`src/rtl/jedro_1_ifu_pkg.sv`:
```
// Shared constants and types for the jedro_1 instruction fetch unit.
// Defines data width, prefetch depth, boot address default, IFU states and the {addr,data} entry.
package jedro_1_ifu_pkg;

  localparam int          DATA_WIDTH        = 32;
  localparam int          FIFO_DEPTH        = 2;
  localparam logic [31:0] DEFAULT_BOOT_ADDR = 32'h0000_0000;

  typedef enum logic {
    RUN  = 1'b0,
    TRAP = 1'b1
  } ifu_state_e;

  typedef struct packed {
    logic [DATA_WIDTH-1:0] addr;
    logic [DATA_WIDTH-1:0] data;
  } fetch_entry_t;

endpackage

```
`src/rtl/jedro_1_ifu_fifo.sv`:
```
// Two-entry prefetch buffer of {addr,data}; push lands next edge, head read straight from storage.
// No internal backpressure: the caller's credit accounting guarantees a push never meets a full buffer.
module jedro_1_ifu_fifo
  import jedro_1_ifu_pkg::*;
(
  input  logic         clk,
  input  logic         rst,
  input  logic         push,
  input  logic         pop,
  input  logic         flush,
  input  fetch_entry_t wdata,
  output fetch_entry_t rdata,
  output logic [1:0]   count
);

  fetch_entry_t mem [FIFO_DEPTH];
  logic         wptr;
  logic         rptr;

  always_ff @(posedge clk) begin
    if (rst) begin
      mem[0] <= '0;
      mem[1] <= '0;
      wptr   <= 1'b0;
      rptr   <= 1'b0;
      count  <= 2'd0;
    end else if (flush) begin
      wptr  <= 1'b0;
      rptr  <= 1'b0;
      count <= 2'd0;
    end else begin
      if (push) begin
        mem[wptr] <= wdata;
        wptr      <= ~wptr;
      end
      if (pop) rptr <= ~rptr;
      case ({push, pop})
        2'b10:   count <= count + 2'd1;
        2'b01:   count <= count - 2'd1;
        default: count <= count;
      endcase
    end
  end

  assign rdata = mem[rptr];

  always_ff @(posedge clk) begin
    if (!rst && !flush) begin
      assert (!(push && !pop && count == 2'(FIFO_DEPTH)));
      assert (!(pop && count == 2'd0));
    end
  end

endmodule

```
`src/rtl/jedro_1_ifu.sv`:
```
// jedro_1 fetch unit: credit-limited word fetch into a 2-entry prefetch buffer; rvalid to instr_valid_o is 1 cycle.
// Redirects flush the buffer and drop in-flight words; JEDRO_1_IFU_MISALIGN_TRAP_EN adds a misaligned-target trap.
module jedro_1_ifu
  import jedro_1_ifu_pkg::*;
#(
  parameter logic [31:0] BOOT_ADDR = DEFAULT_BOOT_ADDR
) (
  input  logic                  clk_i,
  input  logic                  rst_i,
  output logic                  imem_req_o,
  output logic [DATA_WIDTH-1:0] imem_addr_o,
  input  logic                  imem_gnt_i,
  input  logic                  imem_rvalid_i,
  input  logic [DATA_WIDTH-1:0] imem_rdata_i,
  input  logic                  jmp_instr_i,
  input  logic [DATA_WIDTH-1:0] jmp_addr_i,
  output logic                  instr_valid_o,
  input  logic                  instr_ready_i,
  output logic [DATA_WIDTH-1:0] instr_rdata_o,
  output logic [DATA_WIDTH-1:0] instr_addr_o
`ifdef JEDRO_1_IFU_MISALIGN_TRAP_EN
  ,output logic                 misaligned_o
`endif
);

  ifu_state_e            state, state_n;
  logic [DATA_WIDTH-1:0] pc;
  logic [DATA_WIDTH-1:0] tgt;
  logic [DATA_WIDTH-1:0] rsp_pc;
  logic [DATA_WIDTH-1:0] jmp_tgt;
  logic                  pend;
  logic                  jmp_pend;
  logic                  jmp_misaligned;
  logic [1:0]            outstanding, out_n;
  logic [1:0]            discard, discard_n;
  logic [1:0]            fifo_count;
  logic [2:0]            in_use;
  logic                  gnt, rsp_ok, push, pop, req_new;
  fetch_entry_t          wentry, head;

  assign jmp_tgt = jmp_addr_i & 32'hFFFF_FFFC;
`ifdef JEDRO_1_IFU_MISALIGN_TRAP_EN
  assign jmp_misaligned = jmp_addr_i[1:0] != 2'b00;
  assign misaligned_o   = state == TRAP;
`else
  assign jmp_misaligned = 1'b0;
`endif

  always_ff @(posedge clk_i) begin
    if (rst_i) state <= RUN;
    else       state <= state_n;
  end

  always_comb begin
    state_n = state;
    if (jmp_instr_i) state_n = jmp_misaligned ? TRAP : RUN;
  end

  // A word being consumed this cycle already frees its slot, which keeps zero-wait memory at full rate.
  assign pop     = instr_valid_o && instr_ready_i && !jmp_instr_i;
  assign in_use  = {1'b0, fifo_count} + {1'b0, outstanding} - {2'b00, pop};
  assign req_new = (state == RUN) && !jmp_pend && (in_use < 3'd2);

  assign imem_req_o  = !rst_i && (pend || req_new);
  assign imem_addr_o = pc;
  assign gnt         = imem_req_o && imem_gnt_i;

  // Stray responses (nothing outstanding) and stale ones (discard pending) never reach the buffer.
  assign rsp_ok = imem_rvalid_i && (discard == 2'd0) && (outstanding != 2'd0);
  assign push   = rsp_ok && !jmp_instr_i;
  assign out_n  = outstanding + {1'b0, gnt} - {1'b0, imem_rvalid_i && (outstanding != 2'd0)};

  always_comb begin
    discard_n = discard;
    if (jmp_instr_i) begin
      discard_n = out_n;
    end else begin
      if (imem_rvalid_i && discard != 2'd0) discard_n = discard_n - 2'd1;
      if (gnt && jmp_pend)                  discard_n = discard_n + 2'd1;
    end
  end

  always_ff @(posedge clk_i) begin
    if (rst_i) begin
      pc          <= BOOT_ADDR;
      tgt         <= BOOT_ADDR;
      rsp_pc      <= BOOT_ADDR;
      pend        <= 1'b0;
      jmp_pend    <= 1'b0;
      outstanding <= 2'd0;
      discard     <= 2'd0;
    end else begin
      outstanding <= out_n;
      discard     <= discard_n;
      pend        <= imem_req_o && !imem_gnt_i;
      // An ungranted request must stay on the bus; the redirect target waits in tgt until it is granted.
      if (jmp_instr_i && imem_req_o && !imem_gnt_i) begin
        jmp_pend <= 1'b1;
        tgt      <= jmp_tgt;
      end else if (jmp_instr_i) begin
        pc       <= jmp_tgt;
        jmp_pend <= 1'b0;
      end else if (gnt && jmp_pend) begin
        pc       <= tgt;
        jmp_pend <= 1'b0;
      end else if (gnt) begin
        pc <= pc + 32'd4;
      end
      if (jmp_instr_i) rsp_pc <= jmp_tgt;
      else if (push)   rsp_pc <= rsp_pc + 32'd4;
    end
  end

  assign wentry.addr = rsp_pc;
  assign wentry.data = imem_rdata_i;

  jedro_1_ifu_fifo u_fifo (
    .clk   (clk_i),
    .rst   (rst_i),
    .push  (push),
    .pop   (pop),
    .flush (jmp_instr_i),
    .wdata (wentry),
    .rdata (head),
    .count (fifo_count)
  );

  assign instr_valid_o = (fifo_count != 2'd0) && (state == RUN);
  assign instr_rdata_o = head.data;
  assign instr_addr_o  = head.addr;

endmodule

```
`config.mk`:
```
export PLATFORM = ihp-sg13g2
export DESIGN_NAME = jedro_1_ifu
export DESIGN_NICKNAME = d
export VERILOG_FILES = /design/src/rtl/jedro_1_ifu_pkg.sv /design/src/rtl/jedro_1_ifu_fifo.sv /design/src/rtl/jedro_1_ifu.sv
export SDC_FILE = /design/constraint.sdc
export NUM_CORES = 1
export LEC_CHECK = 0
export CORE_ASPECT_RATIO = 0.7
export CORE_MARGIN = 20
export CORE_UTILIZATION = 58
export CTS_BUF_LIST = sg13g2_buf_8
export DETAILED_ROUTE_END_ITERATION = 8
export DONT_BUFFER_PORTS = 1
export HOLD_SLACK_MARGIN = 0.05
export PLACE_DENSITY_LB_ADDON = 0.15
export SYNTH_ARGS = -nofsm -noshare
export SYNTH_HDL_FRONTEND = slang
export SYNTH_SLANG_ARGS = --single-unit
```
`constraint.sdc`:
```
create_clock -name clk_i -period 1.4 [get_ports clk_i]
set_input_delay 0.07 -clock clk_i [delete_from_list [all_inputs] [get_ports clk_i]]
set_output_delay 0.07 -clock clk_i [all_outputs]
set_load 0.02 [all_outputs]
```
### Word-level counts from Yosys, hierarchy flattened

Memory sizes are Yosys's and may differ from the RTL's. A register that Yosys moved wholly into a read port is not among the register bits.
Index checks and enable logic that the tools add are counted.

| storage, ports and cells | value |
|---|---|
| output and inout bits | 98 |
| bits of input ports | 70 |
| logic and storage cells | 82 |
| bits in writable memories | 128 |
| memories | 1 |
| register bits | 104 |

Memories:

| name | words | bits a word | rd ports | clocked after memory_dff | write ports | RTL line | source |
|---|---|---|---|---|---|---|---|
| u_fifo.mem | 2 | 64 | 1 | 1 | 2 | jedro_1_ifu_fifo.sv:16 | `fetch_entry_t mem [FIFO_DEPTH];` |

| operators by class | value |
|---|---|
| reduce and logical (&&, ||, !) cells | 30 |
| mux-type cells | 24 |
| bitwise operators | 3 |
| add/subtract/negate cells | 10 |
| order comparisons | 1 |
| eq/ne operators | 2 |

Operators by type and width:

| operator | count |
|---|---|
| $mux W32 | 5 |
| $add A32 B3 Y32 const B | 2 |
| $mux W64 | 1 |
| $reduce_or A64 Y1 | 1 |
| $logic_and A1 B1 Y1 | 14 |
| $mux W1 | 13 |
| $reduce_bool A2 Y1 | 5 |
| $mux W2 | 4 |
| $reduce_bool A3 Y1 | 2 |
| $add A2 B1 Y2 const B | 2 |
| $logic_not A1 Y1 | 4 |
| $pmux W2 S2 | 1 |
| $sub A2 B1 Y2 const B | 2 |
| $add A2 B2 Y3 | 1 |
| $lt A3 B2 Y1 const B | 1 |
| $not A1 Y1 | 3 |
| $sub A3 B1 Y3 | 1 |
| $add A2 B1 Y2 | 1 |
| $eq A2 B1 Y1 const B | 1 |
| $eq A2 B2 Y1 const B | 1 |
| $logic_not A2 Y1 | 1 |
| $reduce_and A2 Y1 | 1 |
| $reduce_or A2 Y1 | 1 |
| $sub A2 B1 Y2 | 1 |
| $logic_or A1 B1 Y1 | 1 |

### Longest topological paths before layout

Gate-level depths: netlist (run 1).

| depth | value |
|---|---|
| word-level depth | 13 |
| gate-level depth with buffers | 10 |
| gate-level depth less buffers | 6 |

### Hierarchy

From an unflattened synthesis (run 1), not the netlist that was laid out.

| second synthesis, totals | value |
|---|---|
| cell total of the unflattened synthesis | 1432 |
| area, all modules | 23211.0 um^2 |

Modules (own cells, without submodules):

| module | sequential area each (um^2) | times used | area an instance (um^2) | cells an instance |
|---|---|---|---|---|
| jedro_1_ifu_fifo | 6515.5 | 1 | 12212.7 | 674 |
| jedro_1_ifu | 4702.9 | 1 | 10998.3 | 758 |

### Worst setup path after synthesis (run 1)

OpenSTA, ideal clock, no wires.

| path | value |
|---|---|
| path kind | flip-flop to flip-flop |
| from | register pc[2], in the netlist imem_addr_o[2] |
| to | register pc[31], in the netlist imem_addr_o[31] |
| setup slack | -0.109 ns |
| required time | 1.278 ns |
| buffers on the path | 2 |
| library setup time | 0.122 ns |
| clock period less this slack | 1.509 ns |
| stages on the path, launching flop included | 9 |
| arrival | 1.387 ns |
| path through | dfrbpq_1 buf_16 nand4_1 buf_4 nor4_2 nand4_1 mux2_1 a221oi_1 nor2_1 |

| between the ends | value |
|---|---|
| cells in the longest elaborated chain, start to end | 4 |

Ends and longest elaborated chain:

| item | RTL line | source |
|---|---|---|
| start: declaration | jedro_1_ifu.sv:27 | `logic [DATA_WIDTH-1:0] pc;` |
| start signal: assignment | jedro_1_ifu.sv:101 | `pc <= jmp_tgt;` |
| start signal: assignment | jedro_1_ifu.sv:104 | `pc <= tgt;` |
| start signal: assignment | jedro_1_ifu.sv:107 | `pc <= pc + 32'd4;` |
| $add A32 B3 Y32 | jedro_1_ifu.sv:107 |  |
| $mux W32 | jedro_1_ifu.sv:106 | `end else if (gnt) begin` |
| $mux W32 | jedro_1_ifu.sv:103 | `end else if (gnt && jmp_pend) begin` |
| $mux W32 | jedro_1_ifu.sv:100 | `end else if (jmp_instr_i) begin` |

Every way passes these cells. The select of a mux whose other input is x is not followed.
A chain may end at the register's enable or synchronous reset.

### Worst setup path in the final report (run 1)

| path | value |
|---|---|
| from | register pc[5], in the netlist imem_addr_o[5] |
| to | register pc[31], in the netlist imem_addr_o[31] |

The elaborated chain is that of the path after synthesis.

==> metrics.cfg, run 1 <==
[timing]
worst-slew-pin-transition_ps=311
timing.setup.tns_ps=-1440
achievable-frequency_mhz=658
rsz0062_at_grt=yes
whs_ps=30.3
final-hold-violation-count=0
worst_slack_ps=-120
timing.clock.skew_ps=10.8
slew-limit-headroom=0.876
setup_viol_count_final=19
drv_fanout=1
finalMaxSlewViolations=0
final.min_clock_period_ps=1520
final_min_period_over_clock_period=1.09

[logic_synthesis]
synthTopCellsByCount=225 x dfrbpq_1, 162 x inv_1, 128 x a22oi_1
netlist_area_mm2=0.0209
syn-mean-instance-area_um2=16.6
synth_comb_area_leader=compound AO/OA/AOI/OAI gates
ys_ff_latch=225
netlist_top_cells_area=dfrbpq_1 53%, a22oi_1 6.7%, mux2_1 5.8%
synth_warnings=1
synth_instances=1259
synth_top_area_cell=dfrbpq_1
synth_simple_gate_area_frac=0.135
synth_most_common_cell=dfrbpq_1
synth_top_area_share=0.528
library_cells_used_by_synthesis=36
post_synth_xor_area_fraction=0.0306
synth.yosys.seq_area_share=0.528
synth-main-ff-cell=dfrbpq_1
yosys-mux-area-fraction=0.0582
synth_compound_area_frac=0.158

[finish]
ratio_of_cells_with_drive_above_1_in_the_final_layout=0.115
multiInputGateArea_mm2=0.00826
register_area_mm2=0.0110
fillCellCount=1530
final_nets=1789
areaGrowthSynthToFinish_pct=26.7
antenna-diode-count=0
final-instance-count-excl-fill=1722

[place]
dpl_worst_slack_ps=-277
place_congestion=0.526
dpl.hpwl_um=33600
place.port_buffers=0
placedCellCount=1574

[worst_setup_path]
critical-path-max-stage-delay_ps=200
critical_path_cell_count=10
critPathBufInv=4
worst-r2r-cell-count=10
endpoint=imem_addr_o[31]
critical_path.top_delay_family=simple AND/OR/NAND/NOR gates
cp_cell_sequence=nand4_1 > buf_4 > buf_8 > nor4_2 > buf_2 > nand4_1 > buf_4 > mux2_1 > a221oi_1 > nor2_1
worst-endpoint-required_ps=1560
worstSetupPathType=flip-flop to flip-flop
critical_path.max_fanout=2
setup.worst_path.start=imem_addr_o[5]
rr_endpoint=imem_addr_o[31]
timing.critical_path.to_type=flip-flop
timing.rr.start=imem_addr_o[5]
critPathArrivalTime_ps=1680
startpoint_type=flip-flop
setup.reg_to_reg.worst_slack_ps=-120
critical_path.slowest_cell=nand4_1

[clock_tree]
cts_tree=built
cts_inserted_buffers=38
cts.htree.levels=3
insertion_delay_ps=280
cts_max_path_buffers=3
worst_setup_hold_path_clk_slew_ps=40
cts_root_buf=buf_8
clock_sinks=225

[pwr]
total_switching_power_mw=2.43
power.share.combinational=0.082
total_leakage_power_nw=706
internal-power_mw=11.6
power.sequential.fraction=0.645
ir_worst_vdd_mv=13.6
total_power_mw=14.0
clock_power_share=0.273
power_density_relative_to_cell_area_mw_per_mm2=531
power.share.switching=0.173

[route]
route.detailed.wl_per_inst_um=26.9
drt-vias-per-instance=5.87
detailedRoute.firstPassIterationCount=5
detailroute.via_count=10104
post-route-drc-count=0
drtIter0Drc=602
drtAntennaViolNets=0
drt_wl_total_um=46400

[die]
nWellTaps=0
vertical_die_dimension_um=199
die-width_um=267
floorplan.core_area_mm2=0.0351
placementRows=41
floorplan.io_pins=168
die-area_mm2=0.0530
start_util=0.595

[grt]
grt_max_degree=75
grt_use_total=0.110
number_of_global_route_vias_before_repair=10136
wire_length_of_the_first_global_routing_pass_um=69100
grt_antenna_before_repair=0
globalRoute.totalOverflow=0

[worst_hold_path]
min_path_cells=3
min-delay-path-class=input port to flip-flop

[run_status]
failed_checks=max-fanout violations, negative setup slack
outcome=complete, but fails checks

[flow_run]
timing.max_cap.violations=0

## metal layers
| layer | track usage | wire length [um] |
|---|---|---|
| Metal3 | 0.181 | 20500 |
| Metal5 | 0 | 12 |
| Metal4 | 0.00116 | 1990 |
| Metal2 | 0.267 | 23800 |
## cells in the final DEF (no fill, tap or decap), types with 48 or more instances in the layout
cell             n
buf_1          140
inv_1          162
tiehi          225
dfrbpq_1       220
mux2_1          67
buf_8           65
dlygate4sd3_1   72
o21ai_1         63
a22oi_1        128
a21oi_1         80
nand2_1        101
buf_2           48
## how the worst min path moves through the flow
stage | from | to | slack, ps
2_1_floorplan | jmp_addr_i[13] | rsp_pc[13] | 170
3_3_place_gp | rst_i | tgt[4] | 150
3_5_place_dp | rst_i | outstanding[1] | 150
4_1_cts | rst_i | outstanding[1] | -150
5_1_grt | instr_ready_i | u_fifo.count[0] | 50
6_report | jmp_instr_i | rsp_pc[31] | 30
## cells by family after synthesis
| group | after synthesis |
|---|---|
| buffers and inverters | 278 |
| other | 2 |
| AO/OA/AOI/OAI | 320 |
| AND/OR/NAND/NOR | 323 |
| XOR/XNOR | 44 |
| flip-flops | 225 |
| multiplexers | 67 |
## layout make-up
cell class | instances | area share
inverter | 162 | 0.0334
clock inverter | 2 | 0.000892
tie | 229 | 0.0628
timing repair buffer | 309 | 0.137
multi-input combinational | 754 | 0.312
sequential | 225 | 0.417
clock buffer | 41 | 0.0366
## flip-flops by register name, indices dropped and copies added, names as in the netlist, named ones only
name          count
outstanding       2
jmp_pend          1
rsp_pc           30
u_fifo.count      2
imem_addr_o      30
pend              1
u_fifo.rptr       1
tgt              30
u_fifo.wptr       1
u_fifo.mem      124
discard           2
## power groups by stage
stage,sequential [mW],combinational (mW),clock [mW]
detailed placement,9.14,0.882,0
global route,9.06,1.25,4.09
finish,9.05,1.15,3.83
floorplan,9.15,0.608,0
CTS,9.05,1.05,3.86
global placement,9.13,0.861,0
## stage by stage
stage	cell area (um^2)	utilization
after floorplan	22500	-
after detailed placement	23500	0.668
after CTS	25700	0.732
final	26400	0.753
after global placement	23400	0.667
after global routing	26400	0.753
## worst register-to-register path: stages, from the launching register on
cell      delay (ps)
dfrbpq_1         180
nand4_1          200
buf_4            140
buf_8             70
nor4_2            80
buf_2            140
nand4_1          150
buf_4            120
mux2_1           130
a221oi_1         140
nor2_1            50
## repair_timing
action	4_1_cts	5_1_grt
gates resized for setup	16	79
pin swaps	21	39
setup endpoints to repair	40	196
hold buffers	68	6
setup buffers	8	23
hold endpoints to repair	163	62
No activity file was read; power rests on OpenSTA's default activity.
==> inputs of run 2 (changes only) <==
==> constraint.sdc (replaced) <==
create_clock -name clk_i -period 1.4 [get_ports clk_i]
set_input_delay 0.14 -clock clk_i [delete_from_list [all_inputs] [get_ports clk_i]]
set_output_delay 0.14 -clock clk_i [all_outputs]
set_load 0.02 [all_outputs]
==> metrics.cfg, run 2 (synthesis results as in run 1) <==
[run_status]
outcome=complete, but fails checks
failed_checks=max-fanout violations, negative setup slack

[route]
drt_wl_total_um=45700  ; -1.4%
post-route-drc-count=0  ; unchanged
detailedRoute.firstPassIterationCount=4  ; -1
route.detailed.wl_per_inst_um=26.8  ; -0.30%
drtIter0Drc=559  ; -7.1%
detailroute.via_count=10056  ; -0.48%
drt-vias-per-instance=5.90  ; +0.64%
drtAntennaViolNets=0  ; unchanged

[die]
floorplan.core_area_mm2=0.0351  ; unchanged
die-width_um=267  ; unchanged
placementRows=41  ; unchanged
floorplan.io_pins=168  ; unchanged
vertical_die_dimension_um=199  ; unchanged
start_util=0.595  ; unchanged
die-area_mm2=0.0530  ; unchanged
nWellTaps=0  ; unchanged

[finish]
finish.utilization=0.752  ; about the same
fillCellCount=1506  ; -1.6%
final_nets=1770  ; -1.1%
final_area_mm2=0.0264  ; about the same
ratio_of_cells_with_drive_above_1_in_the_final_layout=0.114  ; -0.00107
final-instance-count-excl-fill=1703  ; -1.1%
areaGrowthSynthToFinish_pct=26.5  ; about the same
layout_commonest_cell=tiehi
layout.cells.most_common_list=225 x tiehi, 219 x dfrbpq_1, 162 x inv_1, 128 x a22oi_1, 124 x buf_1
number_of_flip_flops_under_the_largest_register_name=124  ; unchanged
register_name_with_the_most_flops=u_fifo.mem
antenna-diode-count=0  ; unchanged

[grt]
globalRoute.busiestLayer=Metal2
grt_use_total=0.107  ; -0.00267
gr-usage-metal4=0.00216  ; +0.000997
grt_max_degree=75  ; unchanged
use_metal3=0.173  ; -0.00761
grt_antenna_before_repair=0  ; unchanged
globalRoute.totalOverflow=0  ; unchanged
grt_util_metal2=0.264  ; -0.00332
wire_length_of_the_first_global_routing_pass_um=67500  ; -2.2%
number_of_global_route_vias_before_repair=9962  ; -1.7%

[worst_hold_path]
timing.hold.worst.start=jmp_instr_i
min-delay-path-class=input port to flip-flop

[place]
place_area_mm2=0.0234  ; -0.21%
placedCellCount=1563  ; -0.70%
place.port_buffers=0  ; unchanged
dpl.hpwl_um=33100  ; -1.7%
place_congestion=0.523  ; -0.53%

[timing]
finalMaxSlewViolations=0  ; unchanged
final_min_period_over_clock_period=1.03  ; -0.0554
rsz0062_at_grt=yes
whs_ps=44.0  ; +13.7 ps
drv_fanout=1  ; unchanged
final-hold-violation-count=0  ; unchanged
final.min_clock_period_ps=1440  ; -77.6 ps
slew-limit-headroom=0.868  ; -0.00813
worst-slew-pin-transition_ps=331  ; +20.4 ps
worst_slack_ps=-42.3  ; +77.6 ps
achievable-frequency_mhz=693  ; +5.4%
timing.clock.skew_ps=12.2  ; +1.44 ps
setup_viol_count_final=12  ; -7

[clock_tree]
insertion_delay_ps=280  ; about the same
cts_root_buf=buf_8
cts.htree.levels=3  ; unchanged
cts_tree=built
cts_max_path_buffers=3  ; unchanged
clock_sinks=225  ; unchanged
cts_inserted_buffers=38  ; unchanged
worst_setup_hold_path_clk_slew_ps=30  ; about the same

[worst_setup_path]
worst-endpoint-required_ps=1560  ; about the same
critical_path.max_fanout=3  ; +1
critPathArrivalTime_ps=1600  ; -80 ps
timing.critical_path.to_type=flip-flop
setup.reg_to_reg.worst_slack_ps=-40  ; +80 ps
worstSetupPathType=flip-flop to flip-flop
startpoint_type=flip-flop
timing.rr.start=imem_addr_o[2]
setup.worst_path.start=imem_addr_o[2]

[pwr]
ir_worst_vdd_mv=8.27  ; -39%
total_power_mw=14.1  ; +0.36%
power_density_relative_to_cell_area_mw_per_mm2=533  ; +0.45%
total_leakage_power_nw=717  ; +1.5%

[flow_run]
timing.max_cap.violations=0  ; unchanged

-- run 2: changes by cell type in the layout (fill, tap and decap cells not counted), moves of 2 or more --
cell,delta
buf_2,-3
buf_4,-2
nor3_2,-3
nand2_2,-3
nand2_1,+3
and4_2,+2
buf_8,+2
buf_16,+5
buf_1,-16
nor2_1,+3
dlygate4sd3_1,-4
and4_1,-2
nor3_1,+3
nor2_2,-3
-- run 2: path summary, 6_finish.rpt --
check / to / depth (start not counted)
setup / recovery: imem_addr_o[31] / 9
hold / removal: rsp_pc[8] / 2
setup reg to reg: imem_addr_o[31] / 9
hold reg to reg: tgt[18] / 2
-- run 2: area by class of cell --
cell class / count / area [um^2] / share of cell area
Clock inverter: 2 / 23.6 / 0.000893
Timing Repair Buffer: 290 / 3640 / 0.138
Clock buffer: 41 / 967 / 0.0366
Multi-Input combinational cell: 754 / 8210 / 0.311
Inverter: 162 / 884 / 0.0334
Sequential cell: 225 / 11000 / 0.418
Tie cell: 229 / 1660 / 0.0629
-- run 2: per-layer routing --
metal   vias up  routed length (um)
Metal1     5124                   -
Metal2     4615               23900
Metal3      313               20100
Metal4        4                1740
Metal5        -                   7
-- run 2: power by group --
part           internal [mW]  switching, mW
Clock                   2.17           1.67
Combinational          0.521          0.666
Sequential              8.95         0.0998
-- run 2: worst max-delay path: stages (launching register included) --
cell	delay, ps
dfrbpq_2	190
nand4_1	150
buf_4	130
nor4_2	100
buf_2	140
nand4_1	150
buf_4	130
mux2_1	120
a221oi_1	150
nor2_1	60
-- run 2: timing repair --
item | in CTS | in global routing
endpoints found under the hold margin | 147 | 58
setup buffers | 7 | 21
cloned | 0 | 0
hold buffers | 62 | 7
gates resized for setup | 8 | 88
endpoints found under the setup margin | 30 | 180
pin swaps | 11 | 45
-- run 2: stage by stage --
step | TNS [ps] | setup WS (ps)
floorplan | -26.2 | -26.2
global placement | -1500 | -51.7
detailed placement | -1760 | -74.9
CTS | -99.3 | -26.9
global route | -2230 | -138
finish | -288 | -42.3
==> inputs of run 3 (changes only) <==
--- a/config.mk
+++ b/config.mk
@@ -5,12 +5,13 @@
 export SDC_FILE = /design/constraint.sdc
 export NUM_CORES = 1
 export LEC_CHECK = 0
+export BUFFER_PORTS_ARGS = -buffer_cell sg13g2_buf_2
 export CORE_ASPECT_RATIO = 0.7
 export CORE_MARGIN = 20
-export CORE_UTILIZATION = 58
+export CORE_UTILIZATION = 53
 export CTS_BUF_LIST = sg13g2_buf_8
+export CTS_CLUSTER_SIZE = 4
 export DETAILED_ROUTE_END_ITERATION = 8
-export DONT_BUFFER_PORTS = 1
 export HOLD_SLACK_MARGIN = 0.05
 export PLACE_DENSITY_LB_ADDON = 0.15
 export SYNTH_ARGS = -nofsm -noshare
==> metrics.cfg, run 3 (synthesis results as in run 1) <==
[finish]
final_area_mm2=0.0293  ; +11%
number_of_flip_flops_under_the_largest_register_name=124  ; unchanged
finish.utilization=0.763  ; +0.0101
ratio_of_cells_with_drive_above_1_in_the_final_layout=0.209  ; +0.0946
antenna-diode-count=0  ; unchanged
layout_commonest_cell=tiehi
layout.cells.most_common_list=225 x tiehi, 220 x dfrbpq_1, 196 x buf_2, 172 x buf_1, 166 x inv_1
final_nets=2012  ; +14%
register_name_with_the_most_flops=u_fifo.mem
areaGrowthSynthToFinish_pct=40.5

[grt]
grt_antenna_before_repair=0  ; unchanged
number_of_global_route_vias_before_repair=10952  ; +9.9%
globalRoute.totalOverflow=0  ; unchanged
grt_use_total=0.107  ; -0.000436
wire_length_of_the_first_global_routing_pass_um=72700  ; +7.7%
grt_max_degree=17  ; -77%

[pwr]
ir_worst_vdd_mv=8.80  ; +6.5%
power_density_relative_to_cell_area_mw_per_mm2=574  ; +7.6%
total_leakage_power_nw=799  ; +12%

[worst_hold_path]
timing.hold.worst.start=imem_gnt_i
hold_path_end=pend
min_path_cells=3  ; +1
min-delay-path-class=input port to flip-flop

[timing]
final-hold-violation-count=0  ; unchanged
slew-limit-headroom=0.870  ; +0.00172
worst-slew-pin-transition_ps=327  ; -4.32 ps
rsz0062_at_grt=yes
timing.clock.skew_ps=8.54  ; -3.68 ps
whs_ps=125  ; +80.9 ps
drv_fanout=1  ; unchanged
final_min_period_over_clock_period=1.05  ; +0.0155
final.min_clock_period_ps=1460  ; +21.8 ps
achievable-frequency_mhz=683  ; -1.5%
worst_slack_ps=-64.1  ; -21.8 ps
finalMaxSlewViolations=0  ; unchanged
timing.setup.tns_ps=-147  ; +141 ps
setup_viol_count_final=6  ; -6

[die]
die-area_mm2=0.0571  ; +7.7%
placementRows=43  ; +4.9%
nWellTaps=0  ; unchanged
floorplan.io_pins=168  ; unchanged
vertical_die_dimension_um=206  ; +3.7%
die-width_um=277  ; +3.9%
start_util=0.543  ; -0.0518
floorplan.core_area_mm2=0.0385  ; +9.5%

[run_status]
outcome=complete, but fails checks
failed_checks=max-fanout violations, negative setup slack

[worst_setup_path]
timing.rr.start=imem_addr_o[13]
critical_path.slowest_cell=and3_1
cp_cell_sequence=buf_1 > and3_1 > and2_1 > nand4_1 > xnor2_1 > a21o_1 > a221oi_1
critical_path.max_fanout=7  ; +4
timing.critical_path.to_type=flip-flop
worstSetupPathType=flip-flop to flip-flop
worst-r2r-cell-count=7  ; -2
rr_endpoint=imem_addr_o[25]
critical-path-max-stage-delay_ps=210  ; +20 ps
worst-endpoint-required_ps=1570  ; about the same
critPathArrivalTime_ps=1640  ; +40 ps
startpoint_type=flip-flop
setup.reg_to_reg.worst_slack_ps=-60  ; -20 ps

[place]
place.port_buffers=161  ; +161
dpl_worst_slack_ps=-112  ; -37.6 ps
place_area_mm2=0.0253  ; +7.9%
dpl.hpwl_um=36100  ; +9.1%
place_congestion=0.520  ; -0.59%

[route]
post-route-drc-count=0  ; unchanged
drt_metal2_wl_um=25800  ; +8.0%
metal3RoutedLength_um=21200  ; +5.4%
detailroute.via_count=10865  ; +8.0%
metal4WireLength_um=1750  ; +0.40%
route.detailed.wl_per_inst_um=25.0  ; -7.0%
drtIter0Drc=585  ; +4.7%
drt_wl_total_um=48700  ; +6.6%
drt-vias-per-instance=5.57  ; -5.7%
drtAntennaViolNets=0  ; unchanged
detailedRoute.firstPassIterationCount=4  ; unchanged

[clock_tree]
cts_tree=built
cts_max_path_buffers=3  ; unchanged
cts_inserted_buffers=74  ; +95%
insertion_delay_ps=320  ; +40 ps
cts.htree.levels=4  ; +1
cts_root_buf=buf_8
clock_sinks=225  ; unchanged
worst_setup_hold_path_clk_slew_ps=20  ; about the same

[flow_run]
timing.max_cap.violations=0  ; unchanged

## run 3: area by class of cell
class | instances | area [um^2]
Sequential cell | 225 | 11000
Fill cell | 1621 | 9130
Clock buffer | 81 | 1910
Inverter | 162 | 882
Timing Repair Buffer | 496 | 5550
Multi-Input combinational cell | 754 | 8270
Tie cell | 229 | 1660
Clock inverter | 5 | 29.0
## run 3: power breakdown
group          switching [mW]  internal (mW)  total (mW)
combinational           0.751          0.662        1.41
sequential             0.0998           8.97        9.07
clock                    2.11           4.23        6.35
## run 3: metal layers
layer	track usage	vias to the layer above	share of wire
Metal5	0	-	0.00014
Metal4	0.00176	2	0.036
Metal3	0.173	329	0.43
Metal2	0.262	4908	0.53
Metal1	-	5626	-
## run 3: critical path: cells and delay by family (launching register included)
family                    cells  cell delay, ps
AOI/OAI and AO/OA             2             250
xor gates and xnor gates      1             150
buffers and inverters         1             150
DFF                           1             200
and+or+nand+nor               3             580
## run 3: worst max-delay path by stage
| stage | start | to | slack, ps | depth (start not counted) |
|---|---|---|---|---|
| CTS | imem_addr_o[5] | imem_addr_o[25] | -40 | 9 |
| detailed placement | rsp_pc[13] | rsp_pc[30] | -110 | 8 |
| global placement | jmp_instr_i | u_fifo.mem[0][27] | -70 | 10 |
| floorplan | imem_addr_o[9] | imem_addr_o[31] | -30 | 7 |
| global route | imem_addr_o[5] | imem_addr_o[31] | -110 | 9 |
| finish | imem_addr_o[13] | imem_addr_o[25] | -60 | 7 |
## run 3: repair_timing
action                     CTS  global route
hold buffers                63             0
hold endpoints to repair   103             0
pin swaps                   12            54
setup buffers                5            45
setup endpoints to repair   64           143
resized for setup           13           102
## run 3: stage by stage
step	total power [mW]	cells
after floorplan	9.76	1486
after global placement	10.2	1752
after detailed placement	10.2	1753
after CTS	16.7	1907
after global routing	17.3	1952
final	16.8	1952
